<file path="config.mk">
export PLATFORM = ihp-sg13g2
export DESIGN_NAME = ps2_kbd_resp
export DESIGN_NICKNAME = d
export VERILOG_FILES = /design/src/rtl/kbd_pkg.sv /design/src/rtl/ps2_rx_frame.sv /design/src/rtl/ps2_kbd_resp.sv
export SDC_FILE = /design/constraint.sdc
export NUM_CORES = 1
export LEC_CHECK = 0
export BUFFER_PORTS_ARGS = -buffer_cell sg13g2_buf_2
export CAP_MARGIN = 10
export CORE_MARGIN = 35
export CORE_UTILIZATION = 44
export DETAILED_ROUTE_END_ITERATION = 6
export GPL_TIMING_DRIVEN = 0
export PLACE_DENSITY = 0.71
export SLEW_MARGIN = 10
export SYNTH_ARGS = -nofsm -noshare
export SYNTH_HDL_FRONTEND = slang
export SYNTH_HIERARCHICAL = 1
export SYNTH_SLANG_ARGS = --single-unit
</file>
<file path="constraint.sdc">
create_clock -name clock -period 1.5 [get_ports clock]
set_input_delay 0.3 -clock clock [delete_from_list [all_inputs] [get_ports clock]]
set_output_delay 0.3 -clock clock [all_outputs]
set_load 0.1 [all_outputs]
</file>
<file path="src/rtl/kbd_pkg.sv">
`default_nettype none
// ============================================================================
// Module   : kbd_pkg
// Brief    : Shared constants and RX state type for the PS/2 keyboard responder.
// Revision : 1.0 - initial release
// ============================================================================
package kbd_pkg;

    localparam logic [11:0] c_BASE_HI    = 12'h003;

    localparam logic [1:0]  c_REG_DATA   = 2'd0;
    localparam logic [1:0]  c_REG_STATUS = 2'd1;

    localparam int          c_ST_NEMPTY  = 0;
    localparam int          c_ST_OVF     = 1;
    localparam int          c_ST_PERR    = 2;
    localparam int          c_ST_FERR    = 3;
    localparam int          c_ST_TOUT    = 4;
    localparam int          c_ST_CNT_LSB = 8;

    typedef enum logic [1:0] {
        IDLE   = 2'd0,
        DATA   = 2'd1,
        PARITY = 2'd2,
        STOP   = 2'd3
    } rx_state_t;

endpackage
`default_nettype wire

</file>
<file path="src/rtl/ps2_rx_frame.sv">
`default_nettype none
// ============================================================================
// Module   : ps2_rx_frame
// Brief    : PS/2 device-to-host frame receiver (sync, edge detect, frame FSM).
//            Optional inactivity abort enabled by defining PS2_TIMEOUT_EN.
// Revision : 1.0 - initial release
// ============================================================================
module ps2_rx_frame
    import kbd_pkg::*;
#(
    parameter int TIMEOUT_CYC = 50000
) (
    input  logic       clock,
    input  logic       reset,
    input  logic       ps2_clk,
    input  logic       ps2_data,
    output logic       byte_vld,
    output logic [7:0] rx_byte,
    output logic       perr,
    output logic       ferr,
    output logic       tout
);

    if (TIMEOUT_CYC < 1) begin : g_bad_timeout
        $error("ps2_rx_frame: TIMEOUT_CYC must be >= 1");
    end

    logic [1:0] r_clk_s;
    logic [1:0] r_dat_s;
    logic       r_clk_prev;
    logic       w_sample;
    logic       w_bit;

    always_ff @(posedge clock or negedge reset) begin
        if (!reset) begin
            r_clk_s    <= 2'b11;
            r_dat_s    <= 2'b11;
            r_clk_prev <= 1'b1;
        end else begin
            r_clk_s    <= {r_clk_s[0], ps2_clk};
            r_dat_s    <= {r_dat_s[0], ps2_data};
            r_clk_prev <= r_clk_s[1];
        end
    end

    // Device changes data on the rising edge, so the falling edge is the stable sample point.
    assign w_sample = r_clk_prev & ~r_clk_s[1];
    assign w_bit    = r_dat_s[1];

    rx_state_t  r_state;
    logic [2:0] r_bitcnt;
    logic [7:0] r_shift;
    logic       r_perr_pend;

`ifdef PS2_TIMEOUT_EN
    localparam int c_TCNT_W = $clog2(TIMEOUT_CYC + 1);
    logic [c_TCNT_W-1:0] r_tcnt;
`else
    assign tout = 1'b0;
`endif

    always_ff @(posedge clock or negedge reset) begin
        if (!reset) begin
            r_state     <= IDLE;
            r_bitcnt    <= 3'd0;
            r_shift     <= 8'h00;
            r_perr_pend <= 1'b0;
            byte_vld    <= 1'b0;
            rx_byte     <= 8'h00;
            perr        <= 1'b0;
            ferr        <= 1'b0;
`ifdef PS2_TIMEOUT_EN
            tout        <= 1'b0;
            r_tcnt      <= c_TCNT_W'(TIMEOUT_CYC);
`endif
        end else begin
            byte_vld <= 1'b0;
            perr     <= 1'b0;
            ferr     <= 1'b0;
`ifdef PS2_TIMEOUT_EN
            tout     <= 1'b0;
`endif
            if (w_sample) begin
`ifdef PS2_TIMEOUT_EN
                r_tcnt <= c_TCNT_W'(TIMEOUT_CYC);
`endif
                case (r_state)
                    IDLE: begin
                        if (!w_bit) begin
                            r_state  <= DATA;
                            r_bitcnt <= 3'd0;
                        end
                    end
                    DATA: begin
                        r_shift  <= {w_bit, r_shift[7:1]};
                        r_bitcnt <= r_bitcnt + 3'd1;
                        if (r_bitcnt == 3'd7) begin
                            r_state <= PARITY;
                        end
                    end
                    PARITY: begin
                        r_perr_pend <= ~(^{r_shift, w_bit});
                        r_state     <= STOP;
                    end
                    STOP: begin
                        r_state <= IDLE;
                        if (w_bit && !r_perr_pend) begin
                            byte_vld <= 1'b1;
                            rx_byte  <= r_shift;
                        end
                        ferr <= ~w_bit;
                        perr <= r_perr_pend;
                    end
                    default: r_state <= IDLE;
                endcase
            end
`ifdef PS2_TIMEOUT_EN
            else if (r_state != IDLE) begin
                if (r_tcnt <= c_TCNT_W'(1)) begin
                    r_state <= IDLE;
                    tout    <= 1'b1;
                end else begin
                    r_tcnt <= r_tcnt - c_TCNT_W'(1);
                end
            end
`endif
        end
    end

endmodule
`default_nettype wire

</file>
<file path="src/rtl/ps2_kbd_resp.sv">
`default_nettype none
// ============================================================================
// Module   : ps2_kbd_resp
// Brief    : CPU read responder for the PS/2 keyboard: scancode FIFO plus
//            DATA/STATUS registers. Define PS2_TIMEOUT_EN for frame timeout.
// Revision : 1.0 - initial release
// ============================================================================
module ps2_kbd_resp
    import kbd_pkg::*;
#(
    parameter int          FIFO_DEPTH  = 16,
    parameter int          TIMEOUT_CYC = 50000,
    parameter logic [11:0] BASE_HI     = c_BASE_HI
) (
    input  logic        clock,
    input  logic        reset,
    input  logic        ps2_clk,
    input  logic        ps2_data,
    input  logic [31:0] rdaddr,
    input  logic        rden,
    output logic [31:0] rddata
);

    if (FIFO_DEPTH < 2 || FIFO_DEPTH > 256 || (FIFO_DEPTH & (FIFO_DEPTH - 1)) != 0) begin : g_bad_depth
        $error("ps2_kbd_resp: FIFO_DEPTH must be a power of 2 in 2..256");
    end

    localparam int c_AW = $clog2(FIFO_DEPTH);
    localparam int c_CW = c_AW + 1;

    logic       w_rx_vld;
    logic [7:0] w_rx_byte;
    logic       w_perr_evt;
    logic       w_ferr_evt;
    logic       w_tout_evt;

    ps2_rx_frame #(
        .TIMEOUT_CYC (TIMEOUT_CYC)
    ) u_rx (
        .clock    (clock),
        .reset    (reset),
        .ps2_clk  (ps2_clk),
        .ps2_data (ps2_data),
        .byte_vld (w_rx_vld),
        .rx_byte  (w_rx_byte),
        .perr     (w_perr_evt),
        .ferr     (w_ferr_evt),
        .tout     (w_tout_evt)
    );

    logic [7:0]      r_mem [FIFO_DEPTH];
    logic [c_AW-1:0] r_wr_ptr;
    logic [c_AW-1:0] r_rd_ptr;
    logic [c_CW-1:0] r_count;
    logic            r_ovf;
    logic            r_perr;
    logic            r_ferr;
    logic            r_tout;

    logic            w_sel;
    logic [1:0]      w_off;
    logic            w_empty;
    logic            w_full;
    logic            w_pop;
    logic            w_push;
    logic            w_ovf_evt;
    logic            w_stat_rd;
    logic [31:0]     w_status;
    logic            w_unused;

    assign w_sel     = rden && (rdaddr[31:20] == BASE_HI);
    assign w_off     = rdaddr[3:2];
    assign w_empty   = (r_count == '0);
    assign w_full    = (r_count == c_CW'(FIFO_DEPTH));
    assign w_pop     = w_sel && (w_off == c_REG_DATA) && !w_empty;
    // A pop in the same cycle frees the slot, so a full FIFO can still accept.
    assign w_push    = w_rx_vld && (!w_full || w_pop);
    assign w_ovf_evt = w_rx_vld && w_full && !w_pop;
    assign w_stat_rd = w_sel && (w_off == c_REG_STATUS);
    assign w_unused  = ^{rdaddr[19:4], rdaddr[1:0]};

    always_comb begin
        w_status                                = 32'h0;
        w_status[c_ST_NEMPTY]                   = !w_empty;
        w_status[c_ST_OVF]                      = r_ovf;
        w_status[c_ST_PERR]                     = r_perr;
        w_status[c_ST_FERR]                     = r_ferr;
        w_status[c_ST_TOUT]                     = r_tout;
        w_status[c_ST_CNT_LSB +: 8]             = 8'(r_count);
    end

    always_ff @(posedge clock) begin
        if (w_push) begin
            r_mem[r_wr_ptr] <= w_rx_byte;
        end
    end

    always_ff @(posedge clock or negedge reset) begin
        if (!reset) begin
            r_wr_ptr <= '0;
            r_rd_ptr <= '0;
            r_count  <= '0;
        end else begin
            if (w_push) begin
                r_wr_ptr <= r_wr_ptr + c_AW'(1);
            end
            if (w_pop) begin
                r_rd_ptr <= r_rd_ptr + c_AW'(1);
            end
            case ({w_push, w_pop})
                2'b10:   r_count <= r_count + c_CW'(1);
                2'b01:   r_count <= r_count - c_CW'(1);
                default: r_count <= r_count;
            endcase
        end
    end

    // Sticky flags: a STATUS read clears them, but an event in that same cycle survives.
    always_ff @(posedge clock or negedge reset) begin
        if (!reset) begin
            r_ovf  <= 1'b0;
            r_perr <= 1'b0;
            r_ferr <= 1'b0;
            r_tout <= 1'b0;
        end else if (w_stat_rd) begin
            r_ovf  <= w_ovf_evt;
            r_perr <= w_perr_evt;
            r_ferr <= w_ferr_evt;
            r_tout <= w_tout_evt;
        end else begin
            r_ovf  <= r_ovf  | w_ovf_evt;
            r_perr <= r_perr | w_perr_evt;
            r_ferr <= r_ferr | w_ferr_evt;
            r_tout <= r_tout | w_tout_evt;
        end
    end

    always_ff @(posedge clock or negedge reset) begin
        if (!reset) begin
            rddata <= 32'h0;
        end else if (w_sel) begin
            case (w_off)
                c_REG_DATA:   rddata <= w_empty ? 32'h0 : {24'h0, r_mem[r_rd_ptr]};
                c_REG_STATUS: rddata <= w_status;
                default:      rddata <= 32'h0;
            endcase
        end
    end

endmodule
`default_nettype wire
</file>
# Yosys cells after proc, flatten, opt, wreduce, memory -nomap -nowiden
# Memory sizes are Yosys's and may differ from the RTL's.
# Cells that the tools add are included.
# word_totals
input_bits	37
memories	1
output_inout_bits	32
ram_bits	128
register_bits	79
elab_cells	88
# mem_list
name	depth	word_bits	read_ports	rd_clocked_by_memory_dff	wr	line	text
r_mem	16	8	1	0	1	ps2_kbd_resp.sv:51	logic [7:0] r_mem [FIFO_DEPTH];
# op_classes
reduce_logical	24
mux	21
n_eq_ne	11
add_sub_neg	5
bitwise_logic	7
# ops
op	count
one-hot mux 13 bit (2 select lines)	1
2-to-1 mux 1 bit	13
== test 12 x 2 -> 1 bit (second input constant)	1
one-hot mux 5 bit (2 select lines)	1
AND reduction 3 bit	3
XOR reduction 9 bit	1
adder 4 x 1 -> 4 bit (second input constant)	2
logical AND 1 bit	8
2-to-1 mux 8 bit	1
one-hot mux 2 bit (4 select lines)	1
== test 2 x 1 -> 1 bit (second input constant)	3
== test 2 bit (second input constant)	3
one-hot mux 3 bit (2 select lines)	1
adder 5 x 1 -> 5 bit (second input constant)	1
== test 5 bit (second input constant)	1
logical NOT 5 bit	1
subtractor 5 x 1 -> 5 bit (second input constant)	1
logical NOT 1 bit	4
logical NOT 2 bit	2
2-to-1 mux 2 bit	2
AND reduction 2 bit	2
nonzero test 2 bit	2
adder 3 x 1 -> 3 bit (second input constant)	1
== test 3 bit (second input constant)	1
7 further kinds	11

# Logic depth before layout (Yosys ltp)
# Gate-level depths: netlist (run 1).
# depth
word_depth	8
depth_mapped	9
mapped_depth_nobuf	6

# Cells and area by module
# The synthesis (run 1) kept the hierarchy.
# modules_own_cells
module	area_per_inst_um2	seq_area_each_um2	n_inst	cells_per_inst
ps2_kbd_resp	13711.4	7740.2	1	569
ps2_rx_frame	2255.3	1469.7	1	94

# Worst setup path before layout (run 1)
# Ideal clock, no wire load.
# synth_path
kind	input to register
start	input port rdaddr[24]
end	memory r_mem[12][0]
path_buffers	3
slack_ns	-0.068
arrival_ns	1.445
stages	9
setup_time_ns	0.122
required_time_ns	1.378
cell_sequence	nor3_2 > nand4_1 > buf_4 > nor4_2 > buf_8 > o21ai_1 > nor4_2 > buf_8 > mux2_1
# synth_via
elab_chain_cells	8
# synth_rtl
item	line	text
start, declared	ps2_kbd_resp.sv:19	input logic [31:0] rdaddr,
== test 12 x 2 -> 1 bit	ps2_kbd_resp.sv:71	assign w_sel = rden && (rdaddr[31:20] == BASE_HI);
logical AND 1 bit	ps2_kbd_resp.sv:71	
logical AND 1 bit (2 in series)	ps2_kbd_resp.sv:75	assign w_pop = w_sel && (w_off == c_REG_DATA) && !w_empty;
logical OR 1 bit	ps2_kbd_resp.sv:77	assign w_push = w_rx_vld && (!w_full || w_pop);
logical AND 1 bit	ps2_kbd_resp.sv:77	
2-to-1 mux 1 bit	ps2_kbd_resp.sv:93	if (w_push) begin
2-to-1 mux 1 bit (not written as such)	ps2_kbd_resp.sv:94	r_mem[r_wr_ptr] <= w_rx_byte;
end, declared	ps2_kbd_resp.sv:51	
# Every way passes these cells.

# Worst setup path after layout (run 1)
# layout_path
start	register r_count[3]
end	memory r_mem[5][6]
# layout_via
elab_chain_cells	7
elab_cells_between_ends	9
cone_classes	eq/ne (1); mux (2); reduce/logical (6)
# layout_rtl
item	line	text
start, declared	ps2_kbd_resp.sv:54	logic [c_CW-1:0] r_count;
start signal, assigned	ps2_kbd_resp.sv:111	2'b10: r_count <= r_count + c_CW'(1);
start signal, assigned	ps2_kbd_resp.sv:112	2'b01: r_count <= r_count - c_CW'(1);
start signal, assigned	ps2_kbd_resp.sv:113	default: r_count <= r_count;
logical NOT 5 bit	ps2_kbd_resp.sv:73	assign w_empty = (r_count == '0);
logical NOT 1 bit	ps2_kbd_resp.sv:75	
logical AND 1 bit	ps2_kbd_resp.sv:75	
logical OR 1 bit *	ps2_kbd_resp.sv:77	
logical AND 1 bit *	ps2_kbd_resp.sv:77	
2-to-1 mux 1 bit *	ps2_kbd_resp.sv:93	
2-to-1 mux 1 bit (not written as such) *	ps2_kbd_resp.sv:94	
# Every way passes the cells marked *; elsewhere a longest branch is shown, timed or not.

==> results of run 1 <==
cell usage in the layout, fill, tap and decap left out, drive strengths merged:
cell type    synthesis  layout
a21oi               22      22
nor4                 9       9
and2                 6       6
tiehi                1     128
nor3                10      10
tielo                2      20
a22oi                2       2
dlygate4sd3          0       2
nor2                13      13
mux4                32      32
nand2               31      31
nor2b                6       6
xnor2               20      20
nand3               11      11
xor2                 1       1
and3                 3       3
inv                 16      20
o21ai               31      31
or4                  5       5
nand4                2       2
or3                  1       1
dfrbpq             188     188
a21o                 4       4
buf                 80     223
nand2b              13      13
or2                  2       2
mux2               152     152
power groups by stage:
| stage | clock network (mW) | logic [mW] | registers (mW) |
|---|---|---|---|
| 2_1_floorplan | 0 | 0.861 | 7.40 |
| 3_5_place_dp | 0 | 1.17 | 7.46 |
| 6_report | 4.71 | 1.18 | 7.40 |
| 4_1_cts | 4.75 | 1.19 | 7.40 |
| 5_1_grt | 4.95 | 1.32 | 7.43 |
| 3_3_place_gp | 0 | 1.07 | 7.45 |
sequential cells by signal (all words and copies together) (netlist names), 2 cells and up:
name and flops:
r_mem 128, rddata 13, u_rx/r_shift 8, u_rx/rx_byte 8, r_count 5, r_rd_ptr 4, r_wr_ptr 4, u_rx/r_bitcnt 3
u_rx/r_clk_s 2, u_rx/r_dat_s 2, u_rx/r_state 2
worst paths after layout:
path,startpoint,end,slack [ns]
worst max-delay path,r_count[3],r_mem[5][6],0.02
worst min-delay path,u_rx/r_dat_s[0],u_rx/r_dat_s[1],0.19
worst max register to register,r_count[3],r_mem[5][6],0.02
worst min register to register,u_rx/r_dat_s[0],u_rx/r_dat_s[1],0.19
max in group asynchronous,reset,r_count[3],0.61
min in group asynchronous,reset,u_rx/rx_byte[1],0.38
Yosys cell counts, drive strengths merged:
master / n
a22oi: 2
nand4: 2
mux4: 32
or4: 5
nor2b: 6
nand2b: 13
dfrbpq: 188
tiehi: 1
a21o: 4
o21ai: 31
xnor2: 20
nor3: 10
or3: 1
and2: 6
xor2: 1
and3: 3
inv: 16
nor2: 13
or2: 2
nand3: 11
nand2: 31
tielo: 2
buf: 80
mux2: 152
nor4: 9
a21oi: 22
kinds of logic after synthesis:
family | after synthesis | synth area share
xor+xnor | 21 | 0.01909
mux | 184 | 0.2491
simple gates | 112 | 0.06818
compound gates | 59 | 0.03465
other cells | 3 | 0.001364
buf+inv | 96 | 0.05080
flops | 188 | 0.5768
routing by layer:
metal	wire length, microns	part of all wire
Metal5	12	0.00043
Metal4	341	0.012
Metal3	12760	0.45
Metal2	14940	0.53
repair_timing:
| item | 4_1_cts | 5_1_grt |
|---|---|---|
| endpoints found under the setup margin | 137 | 134 |
| pin swaps | 10 | 11 |
| resized for setup | 47 | 11 |
| hold buffers | 0 | 2 |
| hold endpoints to repair | 0 | 2 |
| setup buffers | 7 | 19 |
cell type report:
class / count / share of cell area
Inverter: 16 / 0.004441
Buffer: 75 / 0.04209
Sequential cell: 188 / 0.4702
Tie cell: 148 / 0.05477
Timing Repair Buffer: 101 / 0.04617
Clock buffer: 49 / 0.07670
Multi-Input combinational cell: 376 / 0.3046
Clock inverter: 4 / 0.001110
per-stage QoR:
step                hold WS, ns  TNS (ns)
floorplan                0.1836   -0.5026
global placement         0.1841    -25.99
detailed placement       0.1862    -57.37
CTS                     0.01022         0
global route             0.1976   -0.9051
finish                   0.1920         0
==> impl_metrics.tcl, run 1 <==
set metrics [dict create \
    floorplan.die.width_microns 260.5 \
    min-delay-path-class "flip-flop to flip-flop" \
    overflow 0 \
    critical_path_required_ns 1.76 \
    final-hold-violation-count 0 \
    p_sw_frac 0.1839 \
    power.share.clock 0.354 \
    clkLatencyLatePin_ns 0.38 \
    timing.critical_path.depth 11 \
    via_count_of_the_first_global_routing_pass 5923 \
    synth_sequential_area_ratio 0.5768 \
    max_clock_freq_mhz 676.6 \
    layout.nets 992 \
    syn_inst 663 \
    violations "max-fanout violations" \
    part_of_the_total_power_dissipated_in_combinational_logic 0.089 \
    post-synth-top-area-fraction 0.5768 \
    drv_fanout 1 \
    layout_cell_share_with_drive_strength_beyond_1 0.1463 \
    placed_cells_incl_taps 882 \
    synthDistinctLibCells 34 \
    pin_count_of_the_biggest_net_entering_global_routing 17 \
    die_h_microns 260.5 \
    drt-vias-per-instance 5.789 \
    n_antenna_cell 0 \
    multi_input_comb_area_sq_mm 0.005973 \
    vdd_ir_drop_max_mv 12.83 \
    routed_wl_mm 28.06 \
    worst_ep_arrival_time_ns 1.74 \
    initial_utilization 0.4535 \
    cell_internal_pwr_mw 10.85 \
    antenna_found_initial 0 \
    detail_route.wl_per_cell_microns 29.32 \
    share_seq_of_total_power 0.557 \
    setup.worst_path.start_class "flip-flop" \
    post-route-min-period_ns 1.478 \
    setup_violations 0 \
    worstPathBufferInverterCount 5 \
    slew_viol_final 0 \
    rows 49 \
    globalRoute.busiestLayer "Metal2" \
    synth_top_cells_by_area "dfrbpq_1, mux2_1, mux4_1, buf_1, xnor2_1" \
    max_slew.worst_pin.slew_ns 0.2382 \
    drt_first_iter_violations 240 \
    postSynthAreaPerCell_sq_um 24.08 \
    cts_buffers 49 \
    gp_routability_congestion 0.5168 \
    nWellTaps 0 \
    yosysTopAreaCell "dfrbpq_1" \
    global_route.usage.total 0.05399 \
    reg2reg_depth 11 \
    syn-cell-area_sq_mm 0.01597 \
    final_cell_utilization_of_the_core 0.5571 \
    max_cap_viol_count 0 \
    synth-warning-count 4 \
    regArea_sq_mm 0.009221 \
    timing.critical_path.to_type "flip-flop" \
    post_layout_nonfiller_instances 957 \
    clk_pin_slew_ns 0.03 \
    port-buffer-count 31 \
    cts.sink_count 188 \
    critical-path-max-stage-delay_ns 0.20 \
    critical_path.top_delay_family "buffers and inverters" \
    cts.htree.levels 5 \
    pin_count 69 \
    global_routing_metal3_resource_utilization 0.09056 \
    fillerInstances 1759 \
    holdPathStages 0 \
    wire_length_of_the_first_global_routing_pass_mm 42.55 \
    cts_tree "done" \
    globalRoutemetal4Util 0 \
    crit_path_top_delay_cell "dfrbpq_2" \
    power.leakage_nw 1114 \
    final_area_sq_mm 0.01961 \
    post-layout-total-power_mw 13.29 \
    relSlewSlack 0.9050 \
    ctsRootBufferMaster "buf_8" \
    fin_crit_sh 0.9853 \
    cts_max_path_bufs 3 \
    path_cells "nor4_2 > a21o_1 > nor4_2 > buf_2 > buf_16 > nor2_2 > buf_8 > or4_1 > buf_8 > buf_1 > mux2_1" \
    largest_fanout_of_any_net_on_the_critical_path 8 \
    drc_errors 0 \
    ant_nets 0 \
    floorplan.die_area_sq_mm 0.06786 \
    area.growth.synth_to_final_pct 22.83 \
    num_vias 5540 \
    detailedPlacementHpwl_mm 20.54 \
    cellPowerDensity_mw_per_mm2 677.7 \
    metal2_usage 0.1291 \
    switchingPower_mw 2.444 \
    grt_setup_unrepaired "yes" \
    skew_ns 0.02064 \
    placement.cell_area_sq_mm 0.01762 \
    core_area_sq_mm 0.03521 \
    drt-pass1-iter-count 4 \
    dpl_worst_slack_ns -0.5378 \
    crit_type "flip-flop to flip-flop" \
    yosys_register_bits 188 \
    status "finished with violations" \
    finalWorstSetupSlack_ns 0.02211 \
]
(Power assumes the default switching activity.)
==> run 2: changes to the inputs <==
==> constraint.sdc (replaced) <==
create_clock -name clock -period 1.5 [get_ports clock]
set_input_delay 0.15 -clock clock [delete_from_list [all_inputs] [get_ports clock]]
set_output_delay 0.15 -clock clock [all_outputs]
set_load 0.1 [all_outputs]
==> run 2 against run 1 <==
Effect of this change: the flow still finishes with violations (max-fanout violations); highest routed layer is now Metal4; first-iteration DRC count increased by 12%; setup slack worse by 0.020 ns; critical path type unchanged; die area stayed put; final area down 0.23%; worst hold slack worse by 0.10 ns; routed wire length decreased by 0.58%; utilization shrank 0.13 points; clock power about the same.
==> impl_metrics.tcl, run 2 (synthesis results as in run 1) <==
set metrics [dict create \
    status "finished with violations" \
    violations "max-fanout violations" \
    crit_type "flip-flop to flip-flop" \
    rows 49 \
    crit_path_top_delay_cell "dfrbpq_2" \
    worstPathBufferInverterCount 7 \
    relSlewSlack 0.8964 \
    die_h_microns 260.5 \
    largest_fanout_of_any_net_on_the_critical_path 4 \
    max_slew.worst_pin.slew_ns 0.2598 \
    detail_route.wl_per_cell_microns 29.21 \
    skew_ns 0.005259 \
    drc_errors 0 \
    max_cap_viol_count 0 \
    overflow 0 \
    core_area_sq_mm 0.03521 \
    critical_path_required_ns 1.74 \
    worst_ep_arrival_time_ns 1.73 \
    finalWorstSetupSlack_ns 0.002113 \
    layout_commonest_cell "dfrbpq_1" \
    layout_cell_share_with_drive_strength_beyond_1 0.1476 \
    drt_first_iter_violations 269 \
    power.leakage_nw 1121 \
    floorplan.die.width_microns 260.5 \
    pin_count_of_the_biggest_net_entering_global_routing 17 \
    path_cells "nor4_2 > a21o_1 > nor4_2 > buf_1 > buf_2 > o21ai_1 > buf_1 > buf_1 > buf_1 > buf_1 > buf_1 > xnor2_1" \
    final.hold.worst_slack_ns 0.08731 \
    pin_count 69 \
    timing.critical_path.to_type "flip-flop" \
    setup.worst_path.start_class "flip-flop" \
    critical_path.top_delay_family "buffers and inverters" \
    final-hold-violation-count 0 \
    largest_registers "r_mem (128), rddata (13)" \
    nWellTaps 0 \
    register_with_the_most_flip_flops "r_mem" \
    initial_utilization 0.4535 \
    crit_path_frequent_cell "buf_1" \
    drt-pass1-iter-count 4 \
    antenna_found_initial 0 \
    largest_register_ffs 128 \
    cts_tree "done" \
    cellPowerDensity_mw_per_mm2 679.3 \
    cts.sink_count 188 \
    ant_nets 0 \
    floorplan.die_area_sq_mm 0.06786 \
    ctsRootBufferMaster "buf_8" \
    num_vias 5553 \
    clk_pin_slew_ns 0.03 \
    final_cell_mix "dfrbpq_1, mux2_1, tiehi, buf_1, buf_8" \
    cts.htree.levels 5 \
    detailedPlacementHpwl_mm 20.55 \
    dpl_worst_slack_ns -0.4968 \
    min-delay-path-class "input pin to flip-flop" \
    wire_length_of_the_first_global_routing_pass_mm 42.16 \
    routed_wl_mm 27.89 \
    port-buffer-count 31 \
    drt-vias-per-instance 5.815 \
    n_antenna_cell 0 \
    post-route-min-period_ns 1.498 \
    global_route.usage.total 0.05352 \
    clkLatencyLatePin_ns 0.37 \
    via_count_of_the_first_global_routing_pass 5972 \
    slew_viol_final 0 \
    max_clock_freq_mhz 667.6 \
    post-layout-total-power_mw 13.29 \
    vdd_ir_drop_max_mv 8.374 \
    fin_crit_sh 0.9986 \
    layout.nets 990 \
    setup_violations 0 \
    cts_max_path_bufs 3 \
    drv_fanout 1 \
    cts_buffers 49 \
    critical-path-max-stage-delay_ns 0.20 \
    gp_routability_congestion 0.5229 \
    area.growth.synth_to_final_pct 22.55 \
]
-- run 2: per-stage QoR --
stage | utilization | area, sq um | TNS, ns | cells
2_1_floorplan | - | 17020 | 0 | 808
3_3_place_gp | 0.4914 | 17300 | -6.727 | 839
3_5_place_dp | 0.4998 | 17600 | -49.50 | 880
4_1_cts | 0.5521 | 19440 | 0 | 941
5_1_grt | 0.5558 | 19570 | -0.2861 | 955
6_report | 0.5558 | 19570 | 0 | 955
-- run 2: metal layers --
metal	part of all wire	wire length, microns	global-route usage
Metal2	0.53	14720	0.1274
Metal3	0.46	12780	0.08952
Metal4	0.014	395	0.0008070
Metal5	0	0	0
-- run 2: timing repair --
action / 4_1_cts / 5_1_grt
setup buffers: 8 / 20
endpoints found under the setup margin: 138 / 132
hold buffers: 2 / 0
gates resized for setup: 45 / 11
pin swaps: 12 / 9
hold endpoints to repair: 2 / 0
-- run 2: worst min-delay path, stage by stage --
cell,delay (ns)
buf_2,0.06
nor2b_1,0.03
buf_1,0.08
nand3_1,0.05
o21ai_1,0.04
-- run 2: worst paths after layout --
kind / from / end / slack [ns] / cells after the start
worst max-delay path: r_count[3] / r_wr_ptr[3] / 0.002 / 12
worst min-delay path: rdaddr[3] / rddata[8] / 0.09 / 5
worst max register to register: r_count[3] / r_wr_ptr[3] / 0.002 / 12
worst min register to register: u_rx/r_clk_s[0] / u_rx/r_clk_s[1] / 0.19 / 0
max in group asynchronous: reset / r_wr_ptr[3] / 0.78 / 4
min in group asynchronous: reset / u_rx/r_dat_s[0] / 0.13 / 2
-- run 2: area by class of cell --
class | count | area [sq um]
tie cells | 148 | 1074
fillers | 1753 | 15640
clock inverters | 4 | 21.77
multi-input cells | 376 | 5973
plain buffers | 75 | 800.2
flip-flops and latches | 188 | 9219
clock buffers | 49 | 1504
inverters | 16 | 87.09
repair buffers | 99 | 887.2
-- run 2: power by group --
| part | switching, mW | internal, mW | total (mW) |
|---|---|---|---|
| clock network | 1.55 | 3.17 | 4.72 |
| registers | 0.194 | 7.21 | 7.40 |
| logic | 0.711 | 0.457 | 1.17 |
